<file path="config.mk">
export PLATFORM = ihp-sg13g2
export DESIGN_NAME = n_alu
export DESIGN_NICKNAME = d
export VERILOG_FILES = /design/src/rtl/n_alu_pkg.sv /design/src/rtl/n_alu_datapath.sv /design/src/rtl/n_alu.sv
export SDC_FILE = /design/constraint.sdc
export NUM_CORES = 1
export LEC_CHECK = 0
export BUFFER_PORTS_ARGS = -buffer_cell sg13g2_buf_2
export CAP_MARGIN = 10
export CORE_AREA = 30 30 93 96
export DETAILED_ROUTE_END_ITERATION = 8
export DIE_AREA = 0 0 123 126
export GPL_TIMING_DRIVEN = 0
export SYNTH_ARGS = -nofsm -noshare
export SYNTH_HDL_FRONTEND = slang
export SYNTH_SLANG_ARGS = --single-unit
</file>
<file path="constraint.sdc">
create_clock -name clk -period 1.06 [get_ports clk]
set_input_delay 0.053 -clock clk [delete_from_list [all_inputs] [get_ports clk]]
set_output_delay 0.053 -clock clk [all_outputs]
set_load 0.1 [all_outputs]
</file>
<file path="src/rtl/n_alu_pkg.sv">
// n_alu_pkg: shared constants for the n_alu block.
//   NUM_BITS_DEFAULT : default operand width
//   OP_*             : 2-bit op codes, formed as {s0,s1}; meaning depends on unit
//   UNIT_*           : unit select values carried on s3
package n_alu_pkg;

  localparam int NUM_BITS_DEFAULT = 4;

  // Arithmetic unit op codes (s3 = UNIT_ARITH)
  localparam logic [1:0] OP_ADD = 2'b00;
  localparam logic [1:0] OP_SUB = 2'b01;
  localparam logic [1:0] OP_INC = 2'b10;
  localparam logic [1:0] OP_DEC = 2'b11;

  // Logic unit op codes (s3 = UNIT_LOGIC)
  localparam logic [1:0] OP_AND = 2'b00;
  localparam logic [1:0] OP_OR  = 2'b01;
  localparam logic [1:0] OP_XOR = 2'b10;
  localparam logic [1:0] OP_SHR = 2'b11;

  localparam logic UNIT_ARITH = 1'b0;
  localparam logic UNIT_LOGIC = 1'b1;

endpackage

</file>
<file path="src/rtl/n_alu_datapath.sv">
// n_alu_datapath: purely combinational result generator.
//   a, b   : W-bit unsigned operands
//   s0, s1 : op code {s0,s1}
//   s3     : unit select (0 arithmetic, 1 logic)
//   result : W+1 bits; result[W] is carry out (arithmetic) or 0 (logic)
// All four arithmetic ops share one ripple-carry adder; only the second
// adder operand and the carry-in change per op.
module n_alu_datapath
  import n_alu_pkg::*;
#(
  parameter int NUM_BITS = NUM_BITS_DEFAULT
) (
  input  logic [NUM_BITS-1:0] a,
  input  logic [NUM_BITS-1:0] b,
  input  logic                s0,
  input  logic                s1,
  input  logic                s3,
  output logic [NUM_BITS:0]   result
);

  logic [1:0]          op;
  logic [NUM_BITS-1:0] add_b;
  logic                add_cin;
  logic [NUM_BITS-1:0] add_sum;
  logic                add_cout;
  logic [NUM_BITS:0]   arith_res;
  logic [NUM_BITS:0]   logic_res;

  assign op = {s0, s1};

  // Adder operand-B / carry-in selection. SUB uses a + ~b + 1, DEC uses
  // a + all-ones, so carry out doubles as the "no borrow" indicator.
  always_comb begin
    add_b   = b;
    add_cin = 1'b0;
    unique case (op)
      OP_ADD: begin add_b = b;                  add_cin = 1'b0; end
      OP_SUB: begin add_b = ~b;                 add_cin = 1'b1; end
      OP_INC: begin add_b = '0;                 add_cin = 1'b1; end
      OP_DEC: begin add_b = {NUM_BITS{1'b1}};   add_cin = 1'b0; end
      default: begin add_b = b;                 add_cin = 1'b0; end
    endcase
  end

  // Ripple-carry adder; the carry is a blocking local so the chain is
  // evaluated bit by bit inside one combinational process.
  always_comb begin
    logic carry;
    carry   = add_cin;
    add_sum = '0;
    for (int i = 0; i < NUM_BITS; i++) begin
      add_sum[i] = a[i] ^ add_b[i] ^ carry;
      carry      = (a[i] & add_b[i]) | (carry & (a[i] ^ add_b[i]));
    end
    add_cout = carry;
  end

  assign arith_res = {add_cout, add_sum};

  // Logic unit; extra bit is always 0.
  always_comb begin
    logic_res = '0;
    unique case (op)
      OP_AND:  logic_res = {1'b0, a & b};
      OP_OR:   logic_res = {1'b0, a | b};
      OP_XOR:  logic_res = {1'b0, a ^ b};
      OP_SHR:  logic_res = {2'b00, a[NUM_BITS-1:1]};
      default: logic_res = '0;
    endcase
  end

  assign result = (s3 == UNIT_LOGIC) ? logic_res : arith_res;

endmodule

</file>
<file path="src/rtl/n_alu.sv">
// n_alu: registered W-bit ALU with an arithmetic and a logic unit.
//   clk    : rising-edge clock
//   rst_n  : asynchronous active-low reset, clears out immediately
//   a, b   : W-bit unsigned operands
//   s0, s1 : op code {s0,s1}
//   s3     : unit select (0 arithmetic, 1 logic)
//   out    : W+1-bit result registered one cycle after inputs are sampled
// There is no handshake: a new result is captured on every rising edge.
module n_alu
  import n_alu_pkg::*;
#(
  parameter int NUM_BITS = NUM_BITS_DEFAULT
) (
  input  logic                clk,
  input  logic                rst_n,
  input  logic [NUM_BITS-1:0] a,
  input  logic [NUM_BITS-1:0] b,
  input  logic                s0,
  input  logic                s1,
  input  logic                s3,
  output logic [NUM_BITS:0]   out
);

  logic [NUM_BITS:0] result;

  n_alu_datapath #(.NUM_BITS(NUM_BITS)) u_datapath (
    .a      (a),
    .b      (b),
    .s0     (s0),
    .s1     (s1),
    .s3     (s3),
    .result (result)
  );

  always_ff @(posedge clk or negedge rst_n) begin
    if (!rst_n) out <= '0;
    else        out <= result;
  end

endmodule

</file>
==> results of run 1 <==
[area by class of cell]
cell class	count	area (µm²)
clock buffers	3	27.2
clock inverters	1	5.44
fillers	277	2670
repair buffers	18	154
plain buffers	6	96.2
inverters	4	25.4
multi-input cells	76	787
flip-flops and latches	5	245
[report_power, final]
group          total [mW]  switching, mW  internal (mW)
Sequential          0.291        0.00387          0.287
Clock               0.103         0.0445         0.0582
Combinational       0.288          0.191         0.0971
[logic make-up (layout without fill, tap and decap cells)]
family,Yosys count,in the layout,share of synthesized area
xor+xnor,7,7,0.0881
mux,3,3,0.0487
compound gates,23,23,0.196
buf+inv,10,32,0.105
flops,5,5,0.212
simple gates,43,43,0.349
[worst max-delay path by stage]
| stage | slack (ps) | from | end | cells after the start |
|---|---|---|---|---|
| 2_1_floorplan | 110 | s0 | out[3]$_DFF_PN0_ | 6 |
| 3_3_place_gp | -3 | b[0] | out[3]$_DFF_PN0_ | 6 |
| 3_5_place_dp | -90 | a[1] | out[3]$_DFF_PN0_ | 7 |
| 4_1_cts | 60 | a[1] | out[3]$_DFF_PN0_ | 7 |
| 5_1_grt | 5 | a[1] | out[3]$_DFF_PN0_ | 7 |
| 6_report | 80 | a[1] | out[3]$_DFF_PN0_ | 7 |
[layer usage]
metal / track usage / vias up / wire (µm)
Metal1: - / 371 / -
Metal2: 0.0583 / 273 / 1440
Metal3: 0.0331 / 4 / 1030
Metal4: 0 / 0 / 18
Metal5: 0 / - / 0
[repair_timing]
| action | in CTS | in global routing |
|---|---|---|
| endpoints found under the setup margin | 0 | 1 |
| setup buffers | 0 | 1 |
| gates resized for setup | 0 | 1 |
[per-stage QoR]
step / util / total power [mW] / TNS (ps)
final: 0.334 / 0.682 / 0
after CTS: 0.332 / 0.685 / 0
after floorplan: - / 0.514 / 0
after detailed placement: 0.324 / 0.582 / -194
after global routing: 0.334 / 0.714 / 0
after global placement: 0.315 / 0.571 / -3.00
[layout by cell type (no fill, tap or decap), types with 3 or more instances in the layout]
master    netlist  routed
buf_2           0      16
o21ai_1        10      10
a21oi_1         8       8
xnor2_1         7       7
nand2_1         6       6
buf_4           5       5
and2_1          5       5
nor2b_1         5       5
nor2_1          5       5
buf_1           0       5
dfrbpq_1        5       5
nor3_1          4       4
or2_1           4       4
nand2b_1        3       3
inv_1           2       3
nand4_1         3       3
==> impl_metrics.toml, run 1 <==
[sta]
setup_viol = 0
fanout_violations = 0
period_share = 0.929
relSlewSlack = 0.884
fmax_mhz = 1020
hold_viol = 0
period_minus_slack_ps = 985
hold_slack_ps = 82.7
worst_slack_ps = 75.3
drv_slew = 0
worst_slew_pin_slew_ps = 290
rsz0062_at_grt = "no"

[global_routing]
grt_pass1_wl_um = 3940
grt_use_total = 0.0220
antenna_found_initial = 0
grt_max_degree = 9
grt_pass1_vias = 643
grt_overflow = 0

[route]
first_iter_violations = 39
wire_per_inst_um = 22.0
vias = 648
route.detailed.drc = 0
vias_per_cell = 5.73
dr.pass1.iters = 4
ant_nets = 0
drt-total-wl_um = 2480

[hold_path]
min_to = "out[0]$_DFF_PN0_"
min-delay-start = "s3"
hold_class = "primary input to flop"
hold_path_depth = 2

[synth]
synth-seq-area-share = 0.212
ys_warn_count = 1
syn_inst = 91
syn_avg_cell_area_um2 = 12.7
synthMostInstantiatedCell = "o21ai_1"
synth_ff_type = "dfrbpq_1"
netlist_area_mm2 = 0.00115
ys_top_cells_by_count = "o21ai_1, a21oi_1, xnor2_1"
ys_ff_latch = 5
yosysTopAreaCell = "dfrbpq_1"
synth_top_area_share = 0.212
synthDistinctLibCells = 26
synthTopCellsByArea = "dfrbpq_1, xnor2_1, o21ai_1"
syn_nets = 104

[power_and_ir_drop]
ir_drop_uv = 697
power_density_mw_per_mm2 = 508
p_leak_nw = 172

[setup_path]
worstSetupPathType = "primary input to flop"
crit_path_cell_trace = "buf_4 -> buf_1 -> and2_1 -> a22oi_1 -> nand4_1 -> or4_1 -> and4_1"
crit_path_top_delay_cell = "nand4_1"
cp-end-kind = "flop"
required_ps = 1090
cpPeakStageDelay_ps = 280
cp-start-kind = "primary input"
worst-path-buf-inv = 2
cp_top_family = "simple AND/OR/NAND/NOR gates"
critPathArrivalTime_ps = 1010
cp_max_fo = 8

[floorplan]
dieArea_mm2 = 0.0155
core_mm2 = 0.00401
die_w_um = 123
row_count = 17
taps = 0
start_util = 0.288
io_pins = 18
dieHeight_um = 126

[clock_tree]
cts_buffer_depth = 2
ctsHoldBuffers = 0
cts_max_level = 1
clk_pin_slew_ps = 40
cts_buffers = 3
cts_tree = "built"
clock-sinks = 5
cts-root-buf = "buf_2"

[place]
routabilityCongestion = 0.502
port_buffers = 12
hpwlAfterDp_um = 2120
dp.cells = 108
pre_cts_slack_ps = -93.9
place_area_mm2 = 0.00130

[layout]
drive_gt1_frac = 0.221
regMostFlops = "out"
reg.largest.list = "out: 5 flops"
nets = 127
largest_reg_flops = 5
final_cell_area_mm2 = 0.00134
syn_to_final_growth_pct = 16.2
antenna_cells = 0
fin_cells = 113

[flow_run]
drv_cap = 0

[run_status]
outcome = "complete, no violations"
No activity file was read; power rests on OpenSTA's default activity.
==> run 2, diff against run 1 <==
ABC_AREA = 1   (was default)
SYNTH_HIERARCHICAL = 1   (was default)
clock period = 1 ns   (was 1.06 ns; I/O delays follow)
==> impl_metrics.toml, run 2 <==
[sta]
rsz0062_at_grt = "yes"
period_minus_slack_ps = 934
setup_viol = 0
relSlewSlack = 0.913
drv_slew = 0
fmax_mhz = 1070
setup_tns_ps = 0
worst_slew_pin_slew_ps = 218
hold_slack_ps = 61.0
fanout_violations = 0
hold_viol = 0
period_share = 0.934

[clock_tree]
clk_pin_slew_ps = 40
cts_max_level = 1
cts_buffers = 3
cts-root-buf = "buf_2"
cts_buffer_depth = 2
ctsHoldBuffers = 0
clock-sinks = 5
cts_tree = "built"

[floorplan]
io_pins = 18
start_util = 0.218
dieArea_mm2 = 0.0155
dieHeight_um = 126
die_w_um = 123
row_count = 17
core_mm2 = 0.00401
taps = 0

[synth]
yosysTopAreaCell = "dfrbpq_1"
synthDistinctLibCells = 16
syn_inst = 73
netlist_area_um2 = 875
ys_warn_count = 4
ys_ff_latch = 5
synth_top_area_share = 0.280
synth-seq-area-share = 0.280
syn_nets = 86
synthMostInstantiatedCell = "inv_1"
ys_top_cells_by_count = "inv_1, a21oi_1, nand2_1"
synthTopCellsByArea = "dfrbpq_1, nand2_2, a21oi_1"
syn_avg_cell_area_um2 = 12.0
synth_ff_type = "dfrbpq_1"

[layout]
reg.largest.list = "out: 5 flops"
final_common_cell = "buf_2"
antenna_cells = 0
most-common-layout-cells = "buf_2, buf_1, inv_1"
nFillCells = 279
ff_latch_area_um2 = 245
largest_reg_flops = 5
fin_cells = 109
syn_to_final_growth_pct = 43.6
regMostFlops = "out"
drive_gt1_frac = 0.303
multiInputGateArea_um2 = 570
nets = 123

[global_routing]
grt_overflow = 0
grt_max_degree = 9
antenna_found_initial = 0
grt_use_total = 0.0206
grt_pass1_vias = 546
grt_pass1_wl_um = 3430

[setup_path]
worst-path-buf-inv = 4
cpPeakStageDelay_ps = 160
critPathArrivalTime_ps = 950
required_ps = 1020
cp_top_family = "buffers and inverters"
worstSetupPathType = "primary input to flop"
cp_max_fo = 6
crit_path_top_delay_cell = "o21ai_1"
crit_path_cell_trace = "buf_16 -> xnor2_1 -> buf_2 -> inv_4 -> nand2_2 -> nand3_1 -> nand2_2 -> o21ai_1 -> buf_1 -> xnor2_1 -> a22oi_1"
cp-end-kind = "flop"
cp-start-kind = "primary input"

[power_and_ir_drop]
p_leak_nw = 179
ir_drop_uv = 1090
power_density_mw_per_mm2 = 595

[place]
hpwlAfterDp_um = 1790
routabilityCongestion = 0.517
dp.cells = 90
port_buffers = 17

[route]
vias_per_cell = 5.09
vias = 555
route.detailed.drc = 0
ant_nets = 0
drt-total-wl_um = 2250
wire_per_inst_um = 20.6
dr.pass1.iters = 4
first_iter_violations = 22

[flow_run]
drv_cap = 0

[hold_path]
hold_class = "primary input to flop"

[run_status]
outcome = "complete, no violations"
==> run 2: cell count changes in the layout (fill, tap and decap cells not counted), moves of 7 or more <==
| cell | change |
|---|---|
| inv_1 | +9 |
| o21ai_1 | -7 |
| nand2_2 | +8 |
| buf_1 | +9 |
==> run 2: final cells by class <==
class / count / area share
clock inverter: 1 / 0.00434
timing repair buffer: 32 / 0.269
inverter: 12 / 0.0564
sequential: 5 / 0.195
clock buffer: 3 / 0.0217
multi-input combinational: 56 / 0.454
==> run 2: power by group <==
group / switching, mW / internal (mW)
Combinational: 0.214 / 0.110
Clock: 0.0516 / 0.0618
Sequential: 0.00394 / 0.306
==> run 2: cell families after synthesis <==
kind of cell	after synthesis	share of synthesized area
simple gates	31	0.311
buf+inv	12	0.0809
flops	5	0.280
compound gates	17	0.195
xor+xnor	8	0.133
==> run 2: routing by layer <==
| layer | global-route usage | up-vias | wire length (µm) |
|---|---|---|---|
| Metal1 | - | 311 | - |
| Metal2 | 0.0550 | 238 | 1290 |
| Metal3 | 0.0304 | 6 | 947 |
| Metal4 | 0 | 0 | 12 |
| Metal5 | 0 | - | 0 |
==> run 2: through the flow <==
step / util / worst slack [ps] / area (µm²) / total power, mW
final: 0.313 / 66.1 / 1260 / 0.747
after global placement: 0.257 / -162 / 1030 / 0.591
after detailed placement: 0.257 / -186 / 1030 / 0.598
after global routing: 0.313 / -10.1 / 1260 / 0.787
after CTS: 0.281 / 3.64 / 1130 / 0.728
after floorplan: - / 56.8 / 875 / 0.522
==> run 2: what timing repair did <==
| action | 4_1_cts | 5_1_grt |
|---|---|---|
| gates resized for setup | 1 | 7 |
| endpoints found under the setup margin | 2 | 4 |
| setup buffers | 8 | 9 |
| pin swaps | 2 | 5 |
==> run 2: path summary, 6_finish.rpt <==
kind	from	end	slack [ps]	cells after the start
max	s1	out[2]$_DFF_PN0_	70	11
min	s3	out[4]$_DFF_PN0_	60	2
max in group asynchronous	rst_n	out[2]$_DFF_PN0_	870	1
min in group asynchronous	rst_n	out[1]$_DFF_PN0_	110	1
==> run 3, diff against run 2 <==
ABC_AREA = default   (was 1)
==> impl_metrics.toml, run 3 <==
[clock_tree]
cts_tree = "built"
cts-root-buf = "buf_2"
clk_pin_slew_ps = 40
clock-sinks = 5
cts_buffer_depth = 2
cts_max_level = 1
ctsHoldBuffers = 0
cts_buffers = 3

[global_routing]
antenna_found_initial = 0
grt_max_degree = 9
grt_use_total = 0.0237
grt_pass1_vias = 701
grt_pass1_wl_um = 4250
grt_overflow = 0

[route]
vias = 716
route.detailed.drc = 0
ant_nets = 0
drt-total-wl_um = 2670
dr.pass1.iters = 4
vias_per_cell = 5.73
first_iter_violations = 58
wire_per_inst_um = 21.4

[layout]
reg.largest.list = "out: 5 flops"
final_cell_area_mm2 = 0.00149
regMostFlops = "out"
largest_reg_flops = 5
final_common_cell = "buf_2"
most-common-layout-cells = "buf_2, buf_1, o21ai_1"
drive_gt1_frac = 0.240
syn_to_final_growth_pct = 28.8
antenna_cells = 0
nets = 139

[power_and_ir_drop]
p_leak_nw = 162
power_mw = 0.758
power_density_mw_per_mm2 = 508
ir_drop_uv = 1390

[floorplan]
core_mm2 = 0.00401
taps = 0
dieArea_mm2 = 0.0155
start_util = 0.289
io_pins = 18
row_count = 17
dieHeight_um = 126
die_w_um = 123

[sta]
fanout_violations = 0
drv_slew = 0
worst_slew_pin_slew_ps = 219
relSlewSlack = 0.913
hold_viol = 0
fmax_mhz = 1040
period_share = 0.959
period_minus_slack_ps = 959
setup_viol = 0

[synth]
syn_nets = 106
syn_avg_cell_area_um2 = 12.4
netlist_area_mm2 = 0.00116
yosysTopAreaCell = "dfrbpq_1"
synthTopCellsByArea = "dfrbpq_1, xnor2_1, o21ai_1"
syn_inst = 93
ys_ff_latch = 5
synth_top_area_share = 0.212
ys_top_cells_by_count = "o21ai_1, a21oi_1, inv_1, nor2_1, xnor2_1"
ys_warn_count = 4
synth_ff_type = "dfrbpq_1"
synthDistinctLibCells = 27
synth-seq-area-share = 0.212
synthMostInstantiatedCell = "o21ai_1"

[setup_path]
cp_max_fo = 8
crit_path_cell_trace = "buf_2 -> buf_8 -> buf_8 -> nor2b_2 -> mux2_2 -> or2_1 -> a221oi_1 -> and4_1"
cp_top_family = "simple AND/OR/NAND/NOR gates"
cp-start-kind = "primary input"
required_ps = 1030
worst-path-buf-inv = 3
worstSetupPathType = "primary input to flop"
cpMostUsedCell = "buf_8"
cpPeakStageDelay_ps = 200
crit_path_top_delay_cell = "mux2_2"
critPathArrivalTime_ps = 980
cp-end-kind = "flop"

[place]
hpwlAfterDp_um = 2170
port_buffers = 16
routabilityCongestion = 0.502
place_area_mm2 = 0.00133

[hold_path]
hold_class = "primary input to asynchronous set/reset pin"

[flow_run]
drv_cap = 0

[run_status]
outcome = "complete, no violations"
## run 3: changes by cell type after synthesis, sizes merged, moves of 3 or more
cell   before  now
nand2      17    4
and2        0    5
nor3        0    4
xor2        3    0
buf         0    4
mux2        0    3
o21ai       3    9
inv        12    7
or2         0    5
nor2b       1    5
a21o        0    3
nand3       6    2
## run 3: cells by family after synthesis
group                     Yosys count  share of synthesized area
and+or+nand+nor                    42                      0.340
buffers and inverters              11                     0.0941
xor gates and xnor gates            6                     0.0752
DFF                                 5                      0.212
AOI/OAI and AO/OA                  26                      0.232
muxes                               3                     0.0470
## run 3: final timing paths
kind / slack (ps) / cells past startpoint / startpoint / end
max in group asynchronous: 860 / 1 / rst_n / out[3]$_DFF_PN0_
setup / recovery: 40 / 8 / s0 / out[3]$_DFF_PN0_
min in group clk: 120 / 2 / s3 / out[0]$_DFF_PN0_
hold / removal: 120 / 1 / rst_n / out[1]$_DFF_PN0_
## run 3: per-layer routing
metal / track usage / vias up / routed length (µm)
Metal3: 0.0344 / 10 / 1120
Metal2: 0.0642 / 309 / 1510
Metal5: 0 / - / 0
Metal4: 0 / 0 / 41
Metal1: - / 397 / -
## run 3: final cells by class
cell class / count / area, µm²
Buffer: 4 / 78.0
Clock buffer: 3 / 27.2
Clock inverter: 1 / 5.44
Timing Repair Buffer: 28 / 288
Fill cell: 285 / 2520
Sequential cell: 5 / 245
Inverter: 7 / 39.9
Multi-Input combinational cell: 77 / 807
## run 3: through the flow
step                      worst slack (ps)  instances  hold slack, ps   util  setup TNS, ps
after global placement               -64.2        109             260  0.325          -99.0
after detailed placement              -400        113             267  0.332          -1380
after global routing               -0.0767        125             108  0.372        -0.0767
final                                 40.8        125             116  0.372              0
after CTS                             9.15        122             116  0.357              0
after floorplan                       95.0         93             132      -              0
## run 3: repair_timing
item,in CTS,in global routing
resized for setup,8,4
setup buffers,5,3
setup endpoints to repair,4,4
pin swaps,2,4
## run 3: power by group
part | internal [mW] | total (mW) | switching, mW
clock | 0.0618 | 0.113 | 0.0510
combinational | 0.126 | 0.338 | 0.212
sequential | 0.303 | 0.307 | 0.00408
